This run uses the ASAP7 PDK with modified .lib files. The gates' delay, capacitance and power values were changed, so the results differ from those of the original ASAP7. The other PDK files (.lef, .gds, wire RC) are unchanged.

$ cat src/rtl/led_pkg.sv
// Shared mode encodings and width helper for the LED pattern controller.
package led_pkg;

  typedef enum logic [1:0] {
    MODE_OFF   = 2'd0,
    MODE_ON    = 2'd1,
    MODE_BLINK = 2'd2,
    MODE_PWM   = 2'd3
  } mode_t;

  // Channel-select width; a single channel still needs a 1-bit select.
  function automatic int cw(input int n);
    return (n > 1) ? $clog2(n) : 1;
  endfunction

endpackage

$ cat src/rtl/tick_gen.sv
// Prescaler dividing the system clock down to a one-cycle base tick strobe.
module tick_gen #(
  parameter int CLK_HZ  = 25_000_000,
  parameter int TICK_HZ = 1000
) (
  input  logic clk,
  input  logic rst_n,
  output logic tick
);

  localparam int DIV   = CLK_HZ / TICK_HZ;
  localparam int CNT_W = (DIV > 1) ? $clog2(DIV) : 1;

  logic [CNT_W-1:0] cnt;

  always_ff @(posedge clk or negedge rst_n) begin
    if (!rst_n) begin
      cnt <= '0;
    end else if (cnt == CNT_W'(DIV - 1)) begin
      cnt <= '0;
    end else begin
      cnt <= cnt + 1'b1;
    end
  end

  assign tick = (cnt == CNT_W'(DIV - 1));

endmodule

$ cat src/rtl/led_pattern_ctrl.sv
// Multi-channel LED driver: per-channel OFF/ON/BLINK/PWM with a one-cycle
// configuration handshake and registered, polarity-adjusted LED outputs.
module led_pattern_ctrl
  import led_pkg::*;
#(
  parameter int          CHANNELS    = 4,
  parameter int          CLK_HZ      = 25_000_000,
  parameter int          TICK_HZ     = 1000,
  parameter int          PWM_BITS    = 8,
  parameter bit          ACTIVE_LOW  = 1'b1,
  parameter logic [1:0]  INIT_MODE   = 2'd0,
  parameter logic [15:0] INIT_PERIOD = 16'd500,
  localparam int         CW          = cw(CHANNELS)
) (
  input  logic                clk,
  input  logic                rst_n,
  input  logic                cfg_valid,
  output logic                cfg_ready,
  input  logic [CW-1:0]       cfg_ch,
  input  logic [1:0]          cfg_mode,
  input  logic [15:0]         cfg_period,
  input  logic [PWM_BITS-1:0] cfg_duty,
  output logic                cfg_err,
  output logic                tick,
  output logic [CHANNELS-1:0] led
);

  logic                ready_q;
  logic                accept;
  logic                bad_ch;
  logic [PWM_BITS-1:0] pwm_cnt;
  logic [CHANNELS-1:0] on;

  tick_gen #(
    .CLK_HZ  (CLK_HZ),
    .TICK_HZ (TICK_HZ)
  ) u_tick_gen (
    .clk   (clk),
    .rst_n (rst_n),
    .tick  (tick)
  );

  assign cfg_ready = ready_q;
  assign accept    = cfg_valid && ready_q;
  assign bad_ch    = (32'(cfg_ch) >= CHANNELS);

  always_ff @(posedge clk or negedge rst_n) begin
    if (!rst_n) begin
      ready_q <= 1'b0;
      cfg_err <= 1'b0;
      pwm_cnt <= '0;
    end else begin
      ready_q <= 1'b1;
      cfg_err <= accept && bad_ch;
      pwm_cnt <= pwm_cnt + 1'b1;
    end
  end

  for (genvar i = 0; i < CHANNELS; i++) begin : g_ch
    mode_t               mode;
    logic [15:0]         period;
    logic [15:0]         bcnt;
    logic [15:0]         limit;
    logic [PWM_BITS-1:0] duty;
    logic                ph;
    logic                wr;
    logic                lit;

    assign wr    = accept && !bad_ch && (cfg_ch == CW'(i));
    // A zero period blinks like a period of one tick.
    assign limit = (period == 16'd0) ? 16'd0 : period - 16'd1;

    // A config write takes priority over a blink step in the same cycle.
    always_ff @(posedge clk or negedge rst_n) begin
      if (!rst_n) begin
        mode   <= mode_t'(INIT_MODE);
        period <= INIT_PERIOD;
        duty   <= '0;
        bcnt   <= '0;
        ph     <= 1'b0;
      end else if (wr) begin
        mode   <= mode_t'(cfg_mode);
        period <= cfg_period;
        duty   <= cfg_duty;
        bcnt   <= '0;
        ph     <= 1'b1;
      end else if (tick && (mode == MODE_BLINK)) begin
        if (bcnt >= limit) begin
          ph   <= ~ph;
          bcnt <= '0;
        end else begin
          bcnt <= bcnt + 16'd1;
        end
      end
    end

    always_comb begin
      lit = 1'b0;
      unique case (mode)
        MODE_OFF:   lit = 1'b0;
        MODE_ON:    lit = 1'b1;
        MODE_BLINK: lit = ph;
        MODE_PWM:   lit = (pwm_cnt < duty);
      endcase
    end

    assign on[i] = lit;
  end

  always_ff @(posedge clk or negedge rst_n) begin
    if (!rst_n) begin
      led <= {CHANNELS{ACTIVE_LOW}};
    end else begin
      led <= on ^ {CHANNELS{ACTIVE_LOW}};
    end
  end

endmodule

$ cat config.mk
export PLATFORM = asap7
export DESIGN_NAME = led_pattern_ctrl
export DESIGN_NICKNAME = d
export VERILOG_FILES = /design/src/rtl/led_pkg.sv /design/src/rtl/tick_gen.sv /design/src/rtl/led_pattern_ctrl.sv
export SDC_FILE = /design/constraint.sdc
export NUM_CORES = 1
export LEC_CHECK = 0
export BUFFER_PORTS_ARGS = -buffer_cell BUFx4_ASAP7_75t_R
export CAP_MARGIN = 20
export CELL_PAD_IN_SITES_DETAIL_PLACEMENT = 1
export CELL_PAD_IN_SITES_GLOBAL_PLACEMENT = 1
export CORE_MARGIN = 1
export CORE_UTILIZATION = 50
export CORNER = WC
export CTS_CLUSTER_DIAMETER = 10
export DETAILED_ROUTE_END_ITERATION = 12
export PLACE_DENSITY = 0.85
export SLEW_MARGIN = 20
export SYNTH_ARGS = -nofsm -noshare
export SYNTH_HDL_FRONTEND = slang
export SYNTH_HIERARCHICAL = 1
export SYNTH_MINIMUM_KEEP_SIZE = 0
export SYNTH_SLANG_ARGS = --single-unit
export WC_NLDM_LIB_FILES = /design/modified/asap7sc7p5t_AO_RVT_SS_nldm_211120.lib /design/modified/asap7sc7p5t_INVBUF_RVT_SS_nldm_220122.lib /design/modified/asap7sc7p5t_OA_RVT_SS_nldm_211120.lib /design/modified/asap7sc7p5t_SIMPLE_RVT_SS_nldm_211120.lib /design/modified/asap7sc7p5t_SEQ_RVT_SS_nldm_220123.lib
$ cat constraint.sdc
# times in ps, capacitances in fF
create_clock -name clk -period 1994 [get_ports clk]
set_input_delay 199.4 -clock clk [delete_from_list [all_inputs] [get_ports clk]]
set_output_delay 199.4 -clock clk [all_outputs]
set_load 2 [all_outputs]
$ cat asap7_excerpts/config.mk
# From asap7/config.mk (excerpt)
# A value set with ?= is a default, which the design's own settings replace.
export DONT_USE_CELLS          = *x1p*_ASAP7* *xp*_ASAP7*
export DONT_USE_CELLS          += SDF* ICG*
export IO_PLACER_H             ?= M4
export IO_PLACER_V             ?= M5
export PLACE_DENSITY ?= 0.60
export MIN_ROUTING_LAYER       ?= M2
export MIN_CLK_ROUTING_LAYER   ?= M4
export MAX_ROUTING_LAYER       ?= M7
$ cat asap7_excerpts/tech.lef
# From asap7/lef/asap7_tech_1x_201209.lef (excerpt)
LAYER M2
  TYPE ROUTING ;
  DIRECTION HORIZONTAL ;
  WIDTH 0.018 ;
  PITCH 0.045 0.036 ;
END M2
LAYER M3
  TYPE ROUTING ;
  DIRECTION VERTICAL ;
  PITCH 0.036 ;
  WIDTH 0.018 ;
END M3
LAYER M4
  TYPE ROUTING ;
  DIRECTION HORIZONTAL ;
  PITCH 0.048 ;
  WIDTH 0.024 ;
END M4
LAYER M5
  TYPE ROUTING ;
  DIRECTION VERTICAL ;
  PITCH 0.048 ;
  WIDTH 0.024 ;
END M5
LAYER M6
  TYPE ROUTING ;
  DIRECTION HORIZONTAL ;
  PITCH 0.064 ;
  WIDTH 0.032 ;
END M6
LAYER M7
  TYPE ROUTING ;
  DIRECTION VERTICAL ;
  PITCH 0.064 ;
  WIDTH 0.032 ;
  TYPE ROUTING ;
  DIRECTION VERTICAL ;
END M7
# From asap7/lef/asap7sc7p5t_28_R_1x_220121a.lef (excerpt)
SITE asap7sc7p5t
  CLASS CORE ;
  SIZE 0.054 BY 0.270 ;
END asap7sc7p5t
$ cat asap7_excerpts/setRC.tcl
# From asap7/setRC.tcl (excerpt)
# Resistance in kohm and capacitance in fF, per um of wire. Final timing uses extracted values instead.
set_layer_rc -layer M2 -resistance 4.62311E-02 -capacitance 1.84542E-01
set_layer_rc -layer M3 -resistance 3.63251E-02 -capacitance 1.53955E-01
set_layer_rc -layer M4 -resistance 2.03083E-02 -capacitance 1.89434E-01
set_layer_rc -layer M5 -resistance 1.93005E-02 -capacitance 1.71593E-01
set_layer_rc -layer M6 -resistance 1.18619E-02 -capacitance 1.76146E-01
set_layer_rc -layer M7 -resistance 1.25311E-02 -capacitance 1.47030E-01
set_wire_rc -signal -resistance 3.23151E-02 -capacitance 1.73323E-01
set_wire_rc -clock -resistance 5.13971E-02 -capacitance 1.44549E-01
$ cat asap7_excerpts/modified/cells.lib
/* modified .lib (not the original values) */
/* Excerpt of the modified library that the flow read. It holds, for a selection of cell families,
   the type with the most total area after synthesis of the first run. It also covers part of the
   worst setup path after synthesis of the first run. Some of that path's arcs have their delay
   table, with only the index points near the path's slews and loads. Where several tables fit an
   arc's edges, the slowest sets its delay; tables that set no delay on this path are left out. The
   other tables are samples, cut to their first index points. All files have the units and
   conditions of the first. Other cells, attributes and tables are omitted. */
/* /design/modified/asap7sc7p5t_AO_RVT_SS_nldm_211120.lib (modified) */
library (asap7sc7p5t_AO_RVT_SS_nldm_211120) {
  delay_model : table_lookup;
  capacitive_load_unit (1,ff);
  leakage_power_unit : "1pW";
  time_unit : "1ps";
  voltage_unit : "1V";
  input_threshold_pct_fall : 50;
  input_threshold_pct_rise : 50;
  nom_voltage : 0.63;
  output_threshold_pct_fall : 50;
  output_threshold_pct_rise : 50;
  slew_lower_threshold_pct_fall : 10;
  slew_lower_threshold_pct_rise : 10;
  slew_upper_threshold_pct_fall : 90;
  slew_upper_threshold_pct_rise : 90;
  lu_table_template (delay_template_7x7_x1) {
    variable_1 : input_net_transition;
    variable_2 : total_output_net_capacitance;
  }
  power_lut_template (power_template_7x7_x1) {
    variable_1 : input_transition_time;
    variable_2 : total_output_net_capacitance;
  }
  cell (AO21x1_ASAP7_75t_R) {
    area : 0.08748;
    leakage_power () {
      value : 622.272;
    }
    pin (Y) {
      direction : output;
      function : "(A1 * A2) + (B)";
      timing () {
        related_pin : "A1";
        timing_sense : positive_unate;
        timing_type : combinational;
        cell_rise (delay_template_7x7_x1) {
          index_1 ("5, 10");
          index_2 ("0.72, 1.44");
          values ( \
            "35.5691, 43.1379", \
            "37.3893, 44.9626" \
          );
        }
      }
      internal_power () {
        related_pin : "B";
        when : "(!A1 * !A2)";
        rise_power (power_template_7x7_x1) {
          index_1 ("5, 10, 20");
          index_2 ("0.72, 1.44");
          values ( \
            "0.0660539, 0.0682208", \
            "0.0641406, 0.0663913", \
            "0.0606226, 0.0626141" \
          );
        }
      }
    }
    pin (A1) {
      direction : input;
      capacitance : 0.519651;
    }
    pin (A2) {
      direction : input;
      capacitance : 0.533535;
    }
    pin (B) {
      direction : input;
      capacitance : 0.534432;
    }
  }
}
/* /design/modified/asap7sc7p5t_INVBUF_RVT_SS_nldm_220122.lib (modified) */
library (asap7sc7p5t_INVBUF_RVT_SS_nldm_211120) {
  lu_table_template (delay_template_7x7_x1) {
    variable_1 : input_net_transition;
    variable_2 : total_output_net_capacitance;
  }
  cell (BUFx2_ASAP7_75t_R) {
    area : 0.0729;
    leakage_power () {
      value : 1112.68;
    }
    pin (Y) {
      direction : output;
      function : "A";
      timing () {
        related_pin : "A";
        timing_sense : positive_unate;
        timing_type : combinational;
        cell_rise (delay_template_7x7_x1) {
          index_1 ("5, 10, 20");
          index_2 ("1.44, 2.88");
          values ( \
            "30.7529, 37.428", \
            "33.1433, 39.8483", \
            "37.6702, 44.3147" \
          );
        }
      }
    }
    pin (A) {
      direction : input;
      capacitance : 0.511565;
    }
  }
  cell (INVx1_ASAP7_75t_R) {
    area : 0.04374;
    leakage_power () {
      value : 282.863;
    }
    pin (Y) {
      direction : output;
      function : "!A";
      timing () {
        related_pin : "A";
        timing_sense : negative_unate;
        timing_type : combinational;
        cell_rise (delay_template_7x7_x1) {
          index_1 ("80, 160");
          index_2 ("2.88, 5.76");
          values ( \
            "64.9012, 91.7001", \
            "87.509, 125.087" \
          );
        }
      }
    }
    pin (A) {
      direction : input;
      capacitance : 0.520889;
    }
  }
}
/* /design/modified/asap7sc7p5t_OA_RVT_SS_nldm_211120.lib (modified) */
library (asap7sc7p5t_OA_RVT_SS_nldm_211120) {
  lu_table_template (delay_template_7x7_x1) {
    variable_1 : input_net_transition;
    variable_2 : total_output_net_capacitance;
  }
  cell (OAI21x1_ASAP7_75t_R) {
    area : 0.11664;
    leakage_power () {
      value : 992.789;
    }
    pin (Y) {
      direction : output;
      function : "(!A1 * !A2) + (!B)";
      timing () {
        related_pin : "A2";
        timing_sense : negative_unate;
        timing_type : combinational;
        cell_fall (delay_template_7x7_x1) {
          index_1 ("20, 40");
          index_2 ("1.44, 2.88, 5.76, 11.52");
          values ( \
            "27.5575, 37.0435, 56.113, 94.0668", \
            "34.3209, 44.9788, 64.2561, 101.981" \
          );
        }
      }
    }
    pin (A1) {
      direction : input;
      capacitance : 0.98711;
    }
    pin (A2) {
      direction : input;
      capacitance : 0.839392;
    }
    pin (B) {
      direction : input;
      capacitance : 1.12086;
    }
  }
}
/* /design/modified/asap7sc7p5t_SIMPLE_RVT_SS_nldm_211120.lib (modified) */
library (asap7sc7p5t_SIMPLE_RVT_SS_nldm_211120) {
  lu_table_template (delay_template_7x7_x1) {
    variable_1 : input_net_transition;
    variable_2 : total_output_net_capacitance;
  }
  power_lut_template (power_template_7x7_x1) {
    variable_1 : input_transition_time;
    variable_2 : total_output_net_capacitance;
  }
  cell (AND2x2_ASAP7_75t_R) {
    area : 0.08748;
    pin (Y) {
      direction : output;
      function : "(A * B)";
      timing () {
        related_pin : "B";
        timing_sense : positive_unate;
        timing_type : combinational;
        cell_rise (delay_template_7x7_x1) {
          index_1 ("40, 80, 160");
          index_2 ("1.44, 2.88");
          values ( \
            "42.2869, 48.3817", \
            "52.2381, 58.5129", \
            "65.9191, 72.4475" \
          );
        }
      }
    }
    pin (A) {
      direction : input;
      capacitance : 0.58622;
    }
    pin (B) {
      direction : input;
      capacitance : 0.642408;
    }
  }
  cell (AND3x1_ASAP7_75t_R) {
    area : 0.08748;
    leakage_power () {
      value : 934.836;
    }
    pin (Y) {
      direction : output;
      function : "(A * B * C)";
    }
    pin (A) {
      direction : input;
      capacitance : 0.718755;
    }
    pin (B) {
      direction : input;
      capacitance : 0.669584;
    }
    pin (C) {
      direction : input;
      capacitance : 0.668549;
    }
  }
  cell (MAJx2_ASAP7_75t_R) {
    area : 0.13122;
    leakage_power () {
      value : 995.541;
    }
    pin (Y) {
      direction : output;
      function : "(A * B) + (A * C) + (B * C)";
      timing () {
        related_pin : "A";
        timing_sense : positive_unate;
        timing_type : combinational;
        cell_rise (delay_template_7x7_x1) {
          index_1 ("5, 10, 20");
          index_2 ("1.44, 2.88, 5.76");
          values ( \
            "55.8096, 66.1751, 84.1252", \
            "58.4943, 68.831, 86.8028", \
            "64.1212, 74.4352, 92.3729" \
          );
        }
      }
    }
    pin (A) {
      direction : input;
      capacitance : 0.572556;
    }
    pin (B) {
      direction : input;
      capacitance : 1.07762;
    }
    pin (C) {
      direction : input;
      capacitance : 0.9091;
    }
  }
  cell (NAND2x1_ASAP7_75t_R) {
    area : 0.08748;
    leakage_power () {
      value : 458.955;
    }
    pin (Y) {
      direction : output;
      function : "(!A) + (!B)";
      timing () {
        related_pin : "A";
        timing_sense : negative_unate;
        timing_type : combinational;
        cell_rise (delay_template_7x7_x1) {
          index_1 ("5, 10");
          index_2 ("0.72, 1.44");
          values ( \
            "15.3981, 20.2807", \
            "17.0895, 22.0139" \
          );
        }
      }
    }
    pin (A) {
      direction : input;
      capacitance : 0.841658;
    }
    pin (B) {
      direction : input;
      capacitance : 0.841244;
    }
  }
  cell (NOR2x1_ASAP7_75t_R) {
    area : 0.08748;
    leakage_power () {
      value : 838.569;
    }
    pin (Y) {
      direction : output;
      function : "(!A * !B)";
      timing () {
        related_pin : "A";
        timing_sense : negative_unate;
        timing_type : combinational;
        cell_rise (delay_template_7x7_x1) {
          index_1 ("5, 10, 20");
          index_2 ("0.72, 1.44");
          values ( \
            "16.7336, 22.3138", \
            "18.6922, 24.3137", \
            "22.0826, 27.7462" \
          );
        }
      }
      internal_power () {
        related_pin : "B";
        rise_power (power_template_7x7_x1) {
          index_1 ("5, 10");
          index_2 ("0.72, 1.44");
          values ( \
            "0.103857, 0.105368", \
            "0.101072, 0.102885" \
          );
        }
      }
    }
    pin (A) {
      direction : input;
      capacitance : 0.940205;
    }
    pin (B) {
      direction : input;
      capacitance : 0.955654;
    }
  }
  cell (OR3x1_ASAP7_75t_R) {
    area : 0.08748;
    leakage_power () {
      value : 552.8;
    }
    pin (Y) {
      direction : output;
      function : "(A) + (B) + (C)";
      timing () {
        related_pin : "C";
        timing_sense : positive_unate;
        timing_type : combinational;
        cell_fall (delay_template_7x7_x1) {
          index_1 ("40, 80, 160");
          index_2 ("0.72, 1.44, 2.88, 5.76");
          values ( \
            "76.9407, 85.4329, 99.2892, 123.188", \
            "86.0269, 94.8512, 109.045, 133.174", \
            "98.4915, 107.922, 122.841, 147.614" \
          );
        }
      }
    }
    pin (A) {
      direction : input;
      capacitance : 0.719424;
    }
    pin (B) {
      direction : input;
      capacitance : 0.669283;
    }
    pin (C) {
      direction : input;
      capacitance : 0.669965;
    }
  }
  cell (TIEHIx1_ASAP7_75t_R) {
    area : 0.04374;
    leakage_power () {
      value : 0.507834;
    }
    pin (H) {
      direction : output;
      function : "1";
    }
  }
  cell (XNOR2x1_ASAP7_75t_R) {
    area : 0.17496;
    pin (Y) {
      direction : output;
      function : "(A * B) + (!A * !B)";
      timing () {
        related_pin : "B";
        timing_sense : negative_unate;
        timing_type : combinational;
        when : "!A";
        cell_rise (delay_template_7x7_x1) {
          index_1 ("40, 80, 160");
          index_2 ("0.72, 1.44, 2.88");
          values ( \
            "35.3825, 43.877, 58.7307", \
            "43.9167, 54.3493, 72.4135", \
            "55.4538, 68.3984, 91.209" \
          );
        }
      }
    }
    pin (A) {
      direction : input;
      capacitance : 1.81103;
    }
    pin (B) {
      direction : input;
      capacitance : 1.8225;
    }
  }
  cell (XNOR2x2_ASAP7_75t_R) {
    area : 0.16038;
    leakage_power () {
      value : 1574.38;
    }
    pin (Y) {
      direction : output;
      function : "(A * B) + (!A * !B)";
    }
    pin (A) {
      direction : input;
      capacitance : 1.17285;
    }
    pin (B) {
      direction : input;
      capacitance : 1.11643;
    }
  }
}
/* /design/modified/asap7sc7p5t_SEQ_RVT_SS_nldm_220123.lib (modified) */
library (asap7sc7p5t_SEQ_RVT_SS_nldm_220123) {
  lu_table_template (delay_template_7x7) {
    variable_1 : input_net_transition;
    variable_2 : total_output_net_capacitance;
  }
  power_lut_template (passive_power_template_7x1) {
    variable_1 : input_transition_time;
  }
  cell (DFFASRHQNx1_ASAP7_75t_R) {
    area : 0.37908;
    leakage_power () {
      value : 2442.68;
    }
    pin (QN) {
      direction : output;
      function : "IQN";
      timing () {
        related_pin : "CLK";
        timing_sense : non_unate;
        timing_type : rising_edge;
        cell_fall (delay_template_7x7) {
          index_1 ("5, 10");
          index_2 ("2.88, 5.76, 11.52");
          values ( \
            "126.751, 151.822, 191.674", \
            "129.015, 154.069, 193.965" \
          );
        }
      }
    }
    pin (CLK) {
      direction : input;
      capacitance : 0.416623;
      internal_power () {
        when : "(!D * !RESETN * !SETN * !QN)";
        rise_power (passive_power_template_7x1) {
          index_1 ("5, 10, 20");
          values ( \
            "0.120993, 0.120097, 0.118677" \
          );
        }
      }
    }
    pin (D) {
      direction : input;
      capacitance : 0.506699;
    }
    pin (RESETN) {
      direction : input;
      capacitance : 0.675864;
    }
    pin (SETN) {
      direction : input;
      capacitance : 0.985354;
    }
    ff (IQN,IQNN) {
      clear : "!SETN";
      clocked_on : "CLK";
      next_state : "!D";
      preset : "!RESETN";
    }
  }
}
# results with the modified .lib
---- Use of the excerpt's cells after synthesis of the first run ----
cells by type
  library cell      number  area (sq um)
  DFFASRHQNx1       200     75.816
  AO21x1            143     12.510
  NOR2x1            95      8.311
  AND3x1            92      8.048
  AND2x2            82      7.173
  NAND2x1           77      6.736
  XNOR2x2           38      6.094
  BUFx2             69      5.030
  OR3x1             57      4.986
  OAI21x1           39      4.549
  MAJx2             33      4.330
  INVx1             93      4.068
  XNOR2x1           1       0.175
  TIEHIx1           2       0.087
  other types (35)  293     35.429
  all cells         1314    183.344

---- Cell delays on the worst setup path before layout of the first run ----
No wires, ideal clock.
launch
  path type ............................... register to register
  launch clock arrival .................... 0.0 ps
arc by arc
  library cell  arc      transitions  slew at the input (ps)  fanout  load (fF)  cell delay (ps)  output arrival (ps)
  DFFASRHQNx1   CLK->QN  rise->fall   0.0                     5       3.79       132.4            132.4
  OR3x1         C->Y     fall->fall   83.7                    4       2.71       108.0            240.4
  OR4x1         C->Y     fall->fall   61.0                    1       0.57       98.8             339.2
  OR5x1         C->Y     fall->fall   33.6                    7       4.18       152.2            491.4
  INVx1         A->Y     fall->rise   95.2                    5       4.67       87.2             578.6
  AND3x1        C->Y     rise->rise   112.4                   2       1.80       64.7             643.3
  OAI21x1       A2->Y    rise->fall   39.5                    4       3.36       48.0             691.2
  OR4x1         D->Y     fall->fall   72.7                    5       3.42       134.1            825.3
  OR5x1         E->Y     fall->fall   77.9                    4       3.33       158.2            983.5
  OR3x1         C->Y     fall->fall   82.9                    4       3.33       113.3            1096.8
  OR3x1         C->Y     fall->fall   69.6                    4       2.84       106.1            1202.9
  OR3x2         C->Y     fall->fall   63.5                    3       3.43       113.0            1315.9
  XNOR2x1       B->Y     fall->rise   53.5                    1       0.64       37.3             1353.2
  AND2x2        B->Y     rise->rise   54.7                    1       0.51       42.0             1395.1
end of the path
  arrival ................................. 1395.1 ps
  data required time ...................... 1952.0 ps
  slack ................................... 556.8 ps

# results with the modified .lib
==> results of run 1 <==
[cells in the mapped netlist, types with 3 or more instances]
| master | n |
|---|---|
| OR2x2 | 31 |
| AND5x1 | 8 |
| AO21x1 | 143 |
| MAJx2 | 33 |
| AO22x1 | 5 |
| AOI21x1 | 32 |
| BUFx2 | 69 |
| OA22x2 | 4 |
| INVx1 | 93 |
| OR3x1 | 57 |
| OA222x2 | 3 |
| AO221x1 | 10 |
| OA211x2 | 23 |
| DFFASRHQNx1 | 200 |
| AND3x1 | 92 |
| OAI21x1 | 39 |
| AND2x2 | 82 |
| OAI22x1 | 3 |
| OA21x2 | 40 |
| NOR2x1 | 95 |
| NAND3x1 | 7 |
| AO32x1 | 6 |
| NAND2x1 | 77 |
| AND4x1 | 37 |
| OR5x1 | 11 |
| OR4x1 | 19 |
| AOI211x1 | 3 |
| XOR2x2 | 23 |
| XNOR2x2 | 38 |
| AO31x2 | 6 |
[state kept, by name, indices dropped and copies added, names as in the netlist]
signal	cells
led	4
g_ch.bcnt	64
g_ch.duty	32
pwm_cnt	8
g_ch.mode	8
g_ch.period	64
cfg_ready	1
g_ch.ph	4
u_tick_gen/cnt	15
[path summary, 6_finish.rpt]
kind,start,to,slack (ps),cells past startpoint
hold reg to reg,u_tick_gen/cnt[0],u_tick_gen/cnt[0],121,0
min in group clk,cfg_duty[3],g_ch[2].duty[3],93,2
max in group asynchronous,rst_n,led[3],1626,3
hold / removal,rst_n,g_ch[0].bcnt[7],25,1
setup / recovery,u_tick_gen/cnt[0],g_ch[0].bcnt[14],441,13
setup reg to reg,u_tick_gen/cnt[0],g_ch[0].bcnt[14],441,13
[layer usage]
layer	up-vias	global-route usage, %
M1	4768	-
M2	7385	24.4
M3	610	22.1
M4	48	1.91
M5	0	1.91
M6	0	0
M7	-	0
[cell families after synthesis]
group                      Yosys count  synth area share, %
buffers and inverters              167                 5.25
xor gates and xnor gates            62                 5.43
DFF                                200                 41.4
and+or+nand+nor                    522                 26.1
adders and majority gates           33                 2.36
AOI/OAI and AO/OA                  327                 19.5
other                                3               0.0716
[layout make-up]
class                      instances  area, sq um  area share, %
multi-input combinational        944         97.8           48.3
sequential                       200         75.8           37.5
tie                              202         8.84           4.37
timing repair buffer              49         5.42           2.68
clock buffer                      23         4.67           2.31
inverter                          94         4.16           2.05
tap                              140         4.08           2.02
clock inverter                     9         1.65          0.814
[power by group through the flow]
stage	clock (mW)	sequential, mW	combinational, mW
final	0.0720	0.108	0.124
after global routing	0.0757	0.110	0.130
after CTS	0.0727	0.107	0.123
after detailed placement	0	0.108	0.122
after global placement	0	0.107	0.120
after floorplan	0	0.0917	0.120
[worst max-delay path, delay by kind of cell (launching register included)]
kind / cells / cell delay [ps]
XOR/XNOR: 1 / 39
AND/OR/NAND/NOR: 10 / 1152
AO/OA/AOI/OAI: 1 / 54
buffers and inverters: 1 / 114
flip-flops: 1 / 152
[placed cells by master (no fill, tap or decap), types with 40 or more instances in the layout]
cell         synthesis  final
TIEHIx1              2    201
AND2x2              82     82
AO21x1             143    143
OA21x2              40     40
OR3x1               57     57
AND3x1              92     92
NAND2x1             77     77
DFFASRHQNx1        200    200
NOR2x1              95     95
INVx1               93     93
==> flow_summary.yaml, run 1 <==
placement:
  port_buffers: 36
  gp_congestion: 0.562
  dp.cells: 1627
  place_area_sq_um: 195
  place_ws_ps: 444
  dp_hpwl_um: 2790
synth:
  synth.largest_area_cell: "DFFASRHQNx1"
  syn_area_sq_um: 183
  netlist.area_leader.share_pct: 41.4
  synth_area_leaders: "DFFASRHQNx1 41%, AO21x1 6.8%, NOR2x1 4.5%, AND3x1 4.4%, AND2x2 3.9%"
  syn_area_per_cell_sq_um: 0.140
  ys.flop_type: "DFFASRHQNx1"
  synth_cell_types: 49
  synth_seq_area_share_pct: 41.4
  synth-async-reset-ratio_pct: 100
  ys_warn_count: 33
  ys_seq_elements: 200
  synthCells: 1314
timing:
  drv_slew: 0
  clock.fmax_mhz: 644
  maxSlewHeadroom_pct: 26.5
  setup_viol: 0
  finClkSkew_ps: 12.6
  final_hold_viol_count: 0
  fin_crit_sh_pct: 77.9
  worst_slack_ps: 441
  tightestPinTransition_ps: 235
  final.setup.tns_ps: 0
  timing.hold.ws_ps: 25.1
  period_needed_ps: 1553
  rsz0062_at_grt: "false"
routing:
  drt-wirelength-per-cell_um: 2.28
  ant_nets: 0
  routed_wl_um: 3790
  post-route-drc-count: 0
  first_pass_iters: 4
  dr_wl_m3_um: 2010
  dr_wl_m4_um: 299
  drt-vias-per-instance: 7.71
  drt_iter0_drc: 341
  vias: 12800
  m2_length_um: 1430
  routed.top_layer: "M5"
global_routing:
  grt_use_total_pct: 10.4
  grt_start_max_net_pins: 65
  grt_pass1_vias: 12000
  grt-ovfl-total: 0
  grt_pass1_wl_um: 6130
die:
  rows: 70
  io_pins: 38
  core-area_sq_um: 361
  die_y_um: 21.1
  die_area_sq_um: 447
  start_util_pct: 50.7
  dieWidth_um: 21.1
power:
  powerDensity_nw_per_um2: 1500
  ir_drop_uv: 605
  netSwitchingPower_mw: 0.139
  p_total_mw: 0.303
  p_seq_share_pct: 35.5
  pwr-share-clk_pct: 23.8
  leakagePower_nw: 1020
  internal-power_mw: 0.163
  p_comb_share_pct: 40.8
  switching_share_pct: 46.0
clocking:
  cts_setup_buffers: 0
  clock-root-buffer: "BUFx4"
  clock_path_buffers: 2
  cts-resized-gates: 0
  cts_buffers: 17
  cts_hold_repair.buffers: 0
  htree_num_levels: 4
  clkTransAtPathRegs_ps: 36
  tritoncts: "done"
  clk_latency_ps: 171
  cts_sinks: 200
critical_path:
  path_common_cell: "OR3x1"
  cp_slowest_stage_delay_ps: 164
  crit_required_ps: 2125
  path_cells: "OR3x1 -> OR4x1 -> OR5x1 -> INVx1 -> AND3x1 -> OAI21x1 -> OR4x1 -> OR5x1 -> OR3x1 -> OR3x1 -> OR3x2 -> XNOR2x1 -> AND2x2"
  crit_fanout: 7
  critPathArrivalTime_ps: 1684
  worst_setup_path_end_kind: "register"
  crit_slowest_cell: "OR5x1"
  start_kind: "register"
  critical_path_class: "reg2reg"
finish:
  drive_gt1_share_pct: 24.7
  final_nets: 1539
  fill_cells: 2472
  antenna_cells: 0
  utilization_pct: 56.0
  final_cell_count_no_fill: 1661
  final_cell_area_sq_um: 202
  syn2layout_area_growth_pct: 10.4
worst_hold_path:
  hold_class: "in2async"
outcome:
  outcome: "complete, no violations"
flow_run:
  max_cap_violations: 0
No activity file was read; power rests on OpenSTA's default activity.
==> run 2: changes to the inputs <==
==> constraint.sdc (replaced) <==
# times in ps, capacitances in fF
create_clock -name clk -period 1580 [get_ports clk]
set_input_delay 158 -clock clk [delete_from_list [all_inputs] [get_ports clk]]
set_output_delay 158 -clock clk [all_outputs]
set_load 2 [all_outputs]
# results with the modified .lib
==> flow_summary.yaml, run 2 (same netlist as run 1, synthesis figures left out) <==
routing:
  drt-vias-per-instance: 7.70
  m2_length_um: 1430
  post-route-drc-count: 0
  vias: 12800
  dr_wl_m3_um: 2010
  drt-wirelength-per-cell_um: 2.28
  routed_wl_um: 3790
  drt_iter0_drc: 261
  ant_nets: 0
  dr_wl_m4_um: 278
  first_pass_iters: 4
finish:
  antenna_cells: 0
  final_cell_mix: "201 x TIEHIx1, 200 x DFFASRHQNx1, 143 x AO21x1, 95 x NOR2x1, 93 x INVx1"
  final_nets: 1541
  fill_cells: 2474
  drive_gt1_share_pct: 24.8
  utilization_pct: 56.1
  layout_commonest_cell: "TIEHIx1"
  reg_top3: "g_ch.bcnt x64, g_ch.period x64, g_ch.duty x32"
  syn2layout_area_growth_pct: 10.5
  final_cell_area_sq_um: 203
placement:
  port_buffers: 36
  place_area_sq_um: 196
  dp_hpwl_um: 2780
  gp_congestion: 0.568
clocking:
  clock_path_buffers: 2
  cts_hold_repair.buffers: 1
  tritoncts: "done"
  cts_buffers: 17
  clkTransAtPathRegs_ps: 37
  clock-root-buffer: "BUFx4"
  cts_setup_buffers: 0
  clk_latency_ps: 172
  htree_num_levels: 4
  cts_sinks: 200
  cts-resized-gates: 0
timing:
  timing.hold.ws_ps: 10.8
  maxSlewHeadroom_pct: 26.2
  clock.fmax_mhz: 672
  period_needed_ps: 1488
  final_hold_viol_count: 0
  fin_crit_sh_pct: 94.2
  rsz0062_at_grt: "false"
  drv_slew: 0
  tightestPinTransition_ps: 236
  setup_viol: 0
  final.setup.tns_ps: 0
  finClkSkew_ps: 12.7
power:
  ir_drop_uv: 678
  leakagePower_nw: 1010
  powerDensity_nw_per_um2: 1870
critical_path:
  critical_path_class: "reg2reg"
  crit_fanout: 5
  crit_required_ps: 1709
  ff2ff_path_depth: 13
  rrSetupSlack_ps: 92
  start_kind: "register"
  worst_setup_path_end_kind: "register"
  r2r-start: "u_tick_gen/cnt[0]"
  critPathArrivalTime_ps: 1618
  crit-reg2reg-capture: "g_ch[0].bcnt[15]"
global_routing:
  grt_pass1_wl_um: 6090
  grt_pass1_vias: 11900
  grt_start_max_net_pins: 60
  grt_use_total_pct: 10.3
  grt-ovfl-total: 0
die:
  die_y_um: 21.1
  dieWidth_um: 21.1
  io_pins: 38
  rows: 70
  die_area_sq_um: 447
  start_util_pct: 50.7
  core-area_sq_um: 361
flow_run:
  max_cap_violations: 0
worst_hold_path:
  hold_class: "in2async"
outcome:
  outcome: "complete, no violations"
-- run 2: changes by cell type in the layout (fill, tap and decap cells not counted), sizes merged --
| cell | change |
|---|---|
| BUF | -1 |
| CKINVDC | +3 |
-- run 2: routing by layer --
| metal | GRT usage (%) | vias up | part of all wire, % |
|---|---|---|---|
| M2 | 24.3 | 7335 | 38 |
| M1 | - | 4773 | - |
| M3 | 22.0 | 640 | 53 |
| M6 | 0 | 0 | 0.11 |
| M4 | 1.76 | 53 | 7.3 |
| M7 | 0 | - | 0 |
| M5 | 2.14 | 2 | 1.7 |
-- run 2: layout make-up --
| class | count | area, sq um | area share [%] |
|---|---|---|---|
| Multi-Input combinational cell | 944 | 97.8 | 48.3 |
| Sequential cell | 200 | 75.8 | 37.4 |
| Tie cell | 202 | 8.84 | 4.36 |
| Timing Repair Buffer | 51 | 5.28 | 2.61 |
| Inverter | 94 | 4.16 | 2.05 |
| Tap cell | 140 | 4.08 | 2.02 |
| Clock buffer | 20 | 4.04 | 1.99 |
| Clock inverter | 12 | 2.58 | 1.27 |
-- run 2: how the worst max path moves through the flow --
stage                      startpoint                to  slack, ps  depth (start not counted)
floorplan           u_tick_gen/cnt[0]  g_ch[0].bcnt[14]        143                         13
global placement    u_tick_gen/cnt[0]  g_ch[0].bcnt[14]        125                         13
detailed placement  u_tick_gen/cnt[0]  g_ch[0].bcnt[15]        110                         13
CTS                 u_tick_gen/cnt[0]  g_ch[0].bcnt[15]         84                         13
global route        u_tick_gen/cnt[0]  g_ch[0].bcnt[15]         41                         13
finish              u_tick_gen/cnt[0]  g_ch[0].bcnt[15]         92                         13
-- run 2: per-stage QoR --
stage | instances | worst slack [ps] | power [mW]
global route | 1663 | 40.8 | 0.396
finish | 1663 | 91.6 | 0.379
floorplan | 1513 | 143 | 0.267
detailed placement | 1628 | 110 | 0.291
CTS | 1661 | 84.0 | 0.380
global placement | 1628 | 125 | 0.287
-- run 2: worst max-delay path, stage by stage, from the launching register on --
cell and delay, ps:
DFFASRHQNx1 152, OR3x1 113, OR4x1 103, OR5x1 119, INVx1 81, AND3x1 74
OAI21x1 56, OR4x1 142, OR5x1 163, OR3x1 118, OR3x1 112, OR3x2 117
NOR2x1 31, OA21x2 58
-- run 2: where the power goes --
| group | switching, mW | internal, mW | leakage, nW |
|---|---|---|---|
| logic | 0.0774 | 0.0777 | 670 |
| registers | 0.0534 | 0.0818 | 279 |
| clock network | 0.0465 | 0.0417 | 60.0 |
==> run 3: changes to the inputs <==
==> constraint.sdc (replaced) <==
# times in ps, capacitances in fF
create_clock -name clk -period 1456 [get_ports clk]
set_input_delay 145.6 -clock clk [delete_from_list [all_inputs] [get_ports clk]]
set_output_delay 145.6 -clock clk [all_outputs]
set_load 2 [all_outputs]
# results with the modified .lib
==> flow_summary.yaml, run 3 (same netlist as run 1, synthesis figures left out) <==
clocking:
  tritoncts: "done"
  clk_latency_ps: 170
  clock-root-buffer: "BUFx4"
  htree_num_levels: 4
  cts_buffers: 17
  clkTransAtPathRegs_ps: 38
  clock_path_buffers: 2
  cts_setup_buffers: 0
  cts_sinks: 200
routing:
  drt-vias-per-instance: 7.75
  first_pass_iters: 4
  drt-wirelength-per-cell_um: 2.30
  drt_iter0_drc: 341
  post-route-drc-count: 0
  routed_wl_um: 3840
  vias: 12900
  ant_nets: 0
finish:
  layout_commonest_cell: "TIEHIx1"
  syn2layout_area_growth_pct: 10.6
  final_cell_count_no_fill: 1668
  utilization_pct: 56.1
  drive_gt1_share_pct: 25.1
  antenna_cells: 0
  final_nets: 1546
  final_cell_area_sq_um: 203
  final_cell_mix: "201 x TIEHIx1, 200 x DFFASRHQNx1, 143 x AO21x1, 95 x NOR2x1"
  reg_top3: "g_ch.bcnt x64, g_ch.period x64, g_ch.duty x32"
timing:
  clock.fmax_mhz: 709
  finClkSkew_ps: 12.7
  worst_slack_ps: 45.5
  fin_crit_sh_pct: 96.9
  final_hold_viol_count: 0
  rsz0062_at_grt: "false"
  final.setup.tns_ps: 0
  timing.hold.ws_ps: 35.8
  setup_viol: 0
  tightestPinTransition_ps: 254
  period_needed_ps: 1410
  maxSlewHeadroom_pct: 20.7
  drv_slew: 0
die:
  io_pins: 38
  die_y_um: 21.1
  die_area_sq_um: 447
  dieWidth_um: 21.1
  rows: 70
  start_util_pct: 50.7
  core-area_sq_um: 361
critical_path:
  crit_fanout: 5
  critical_path_class: "reg2reg"
  critPathArrivalTime_ps: 1535
  crit-reg2reg-capture: "g_ch[2].bcnt[15]"
  crit_required_ps: 1581
  worst_setup_path_end_kind: "register"
  start_kind: "register"
  rrSetupSlack_ps: 46
  ff2ff_path_depth: 13
  r2r-start: "u_tick_gen/cnt[1]"
global_routing:
  grt-ovfl-total: 0
  grt_start_max_net_pins: 57
  grt_use_total_pct: 10.4
  grt_pass1_wl_um: 6150
  grt_pass1_vias: 11900
power:
  p_total_mw: 0.409
  ir_drop_uv: 924
  leakagePower_nw: 1010
  powerDensity_nw_per_um2: 2020
outcome:
  outcome: "complete, no violations"
placement:
  gp_congestion: 0.567
  port_buffers: 36
  dp.cells: 1634
  dp_hpwl_um: 2780
  place_area_sq_um: 196
  place_ws_ps: 26.5
worst_hold_path:
  hold_class: "in2async"
flow_run:
  max_cap_violations: 0
-- run 3: cell types whose count changed in the layout (fill, tap and decap cells not counted) --
cell          change
INVx5             -1
BUFx5             +1
CKINVDCx10        +1
CKINVDCx8         -2
BUFx10            -3
INVx2             +1
INVx3             +1
BUFx2             +7
CKINVDCx5p33      +2
INVx1             -1
BUFx6f            -1
-- run 3: layout make-up --
| type | count | area, sq um |
|---|---|---|
| clock buffer | 19 | 3.70 |
| multi-input combinational | 944 | 97.8 |
| timing repair buffer | 56 | 5.48 |
| fill | 2472 | 159 |
| inverter | 94 | 4.17 |
| sequential | 200 | 75.8 |
| tie | 202 | 8.84 |
| clock inverter | 13 | 2.90 |
| tap | 140 | 4.08 |
-- run 3: worst max path at each step --
stage / startpoint / endpoint / cells after the start / slack, ps
after CTS: u_tick_gen/cnt[1] / g_ch[2].bcnt[15] / 13 / 14
after global routing: u_tick_gen/cnt[1] / g_ch[2].bcnt[15] / 13 / 6
after detailed placement: u_tick_gen/cnt[1] / g_ch[2].bcnt[15] / 13 / 27
final: u_tick_gen/cnt[1] / g_ch[2].bcnt[15] / 13 / 46
after global placement: u_tick_gen/cnt[1] / g_ch[2].bcnt[15] / 13 / 50
after floorplan: u_tick_gen/cnt[0] / g_ch[0].bcnt[14] / 13 / 19
-- run 3: layer usage --
layer  wire length, um  GRT usage, %
M5                  52          1.85
M7                   0             0
M3                2070          22.7
M4                 271          1.45
M2                1440          24.5
M6                   0             0
-- run 3: worst max-delay path, stage by stage (launching register included) --
cell and delay, ps:
DFFASRHQNx1 147, OR3x1 117, OR4x1 103, OR5x1 126, INVx2 59, AND3x1 67
OAI21x1 56, OR3x1 94, OR3x1 101, OR3x1 111, OR3x1 112, OR4x1 136
OR3x1 100, AOI21x1 33
-- run 3: report_power, final --
group,switching [mW],internal [mW]
combinational,0.0841,0.0841
sequential,0.0584,0.0888
clock,0.0506,0.0418
total,0.193,0.215
-- run 3: what timing repair did --
| item | CTS | global route |
|---|---|---|
| hold endpoints to repair | 54 | 1 |
| resized for setup | 0 | 1 |
| endpoints found under the setup margin | 0 | 2 |
| hold buffers | 1 | 1 |
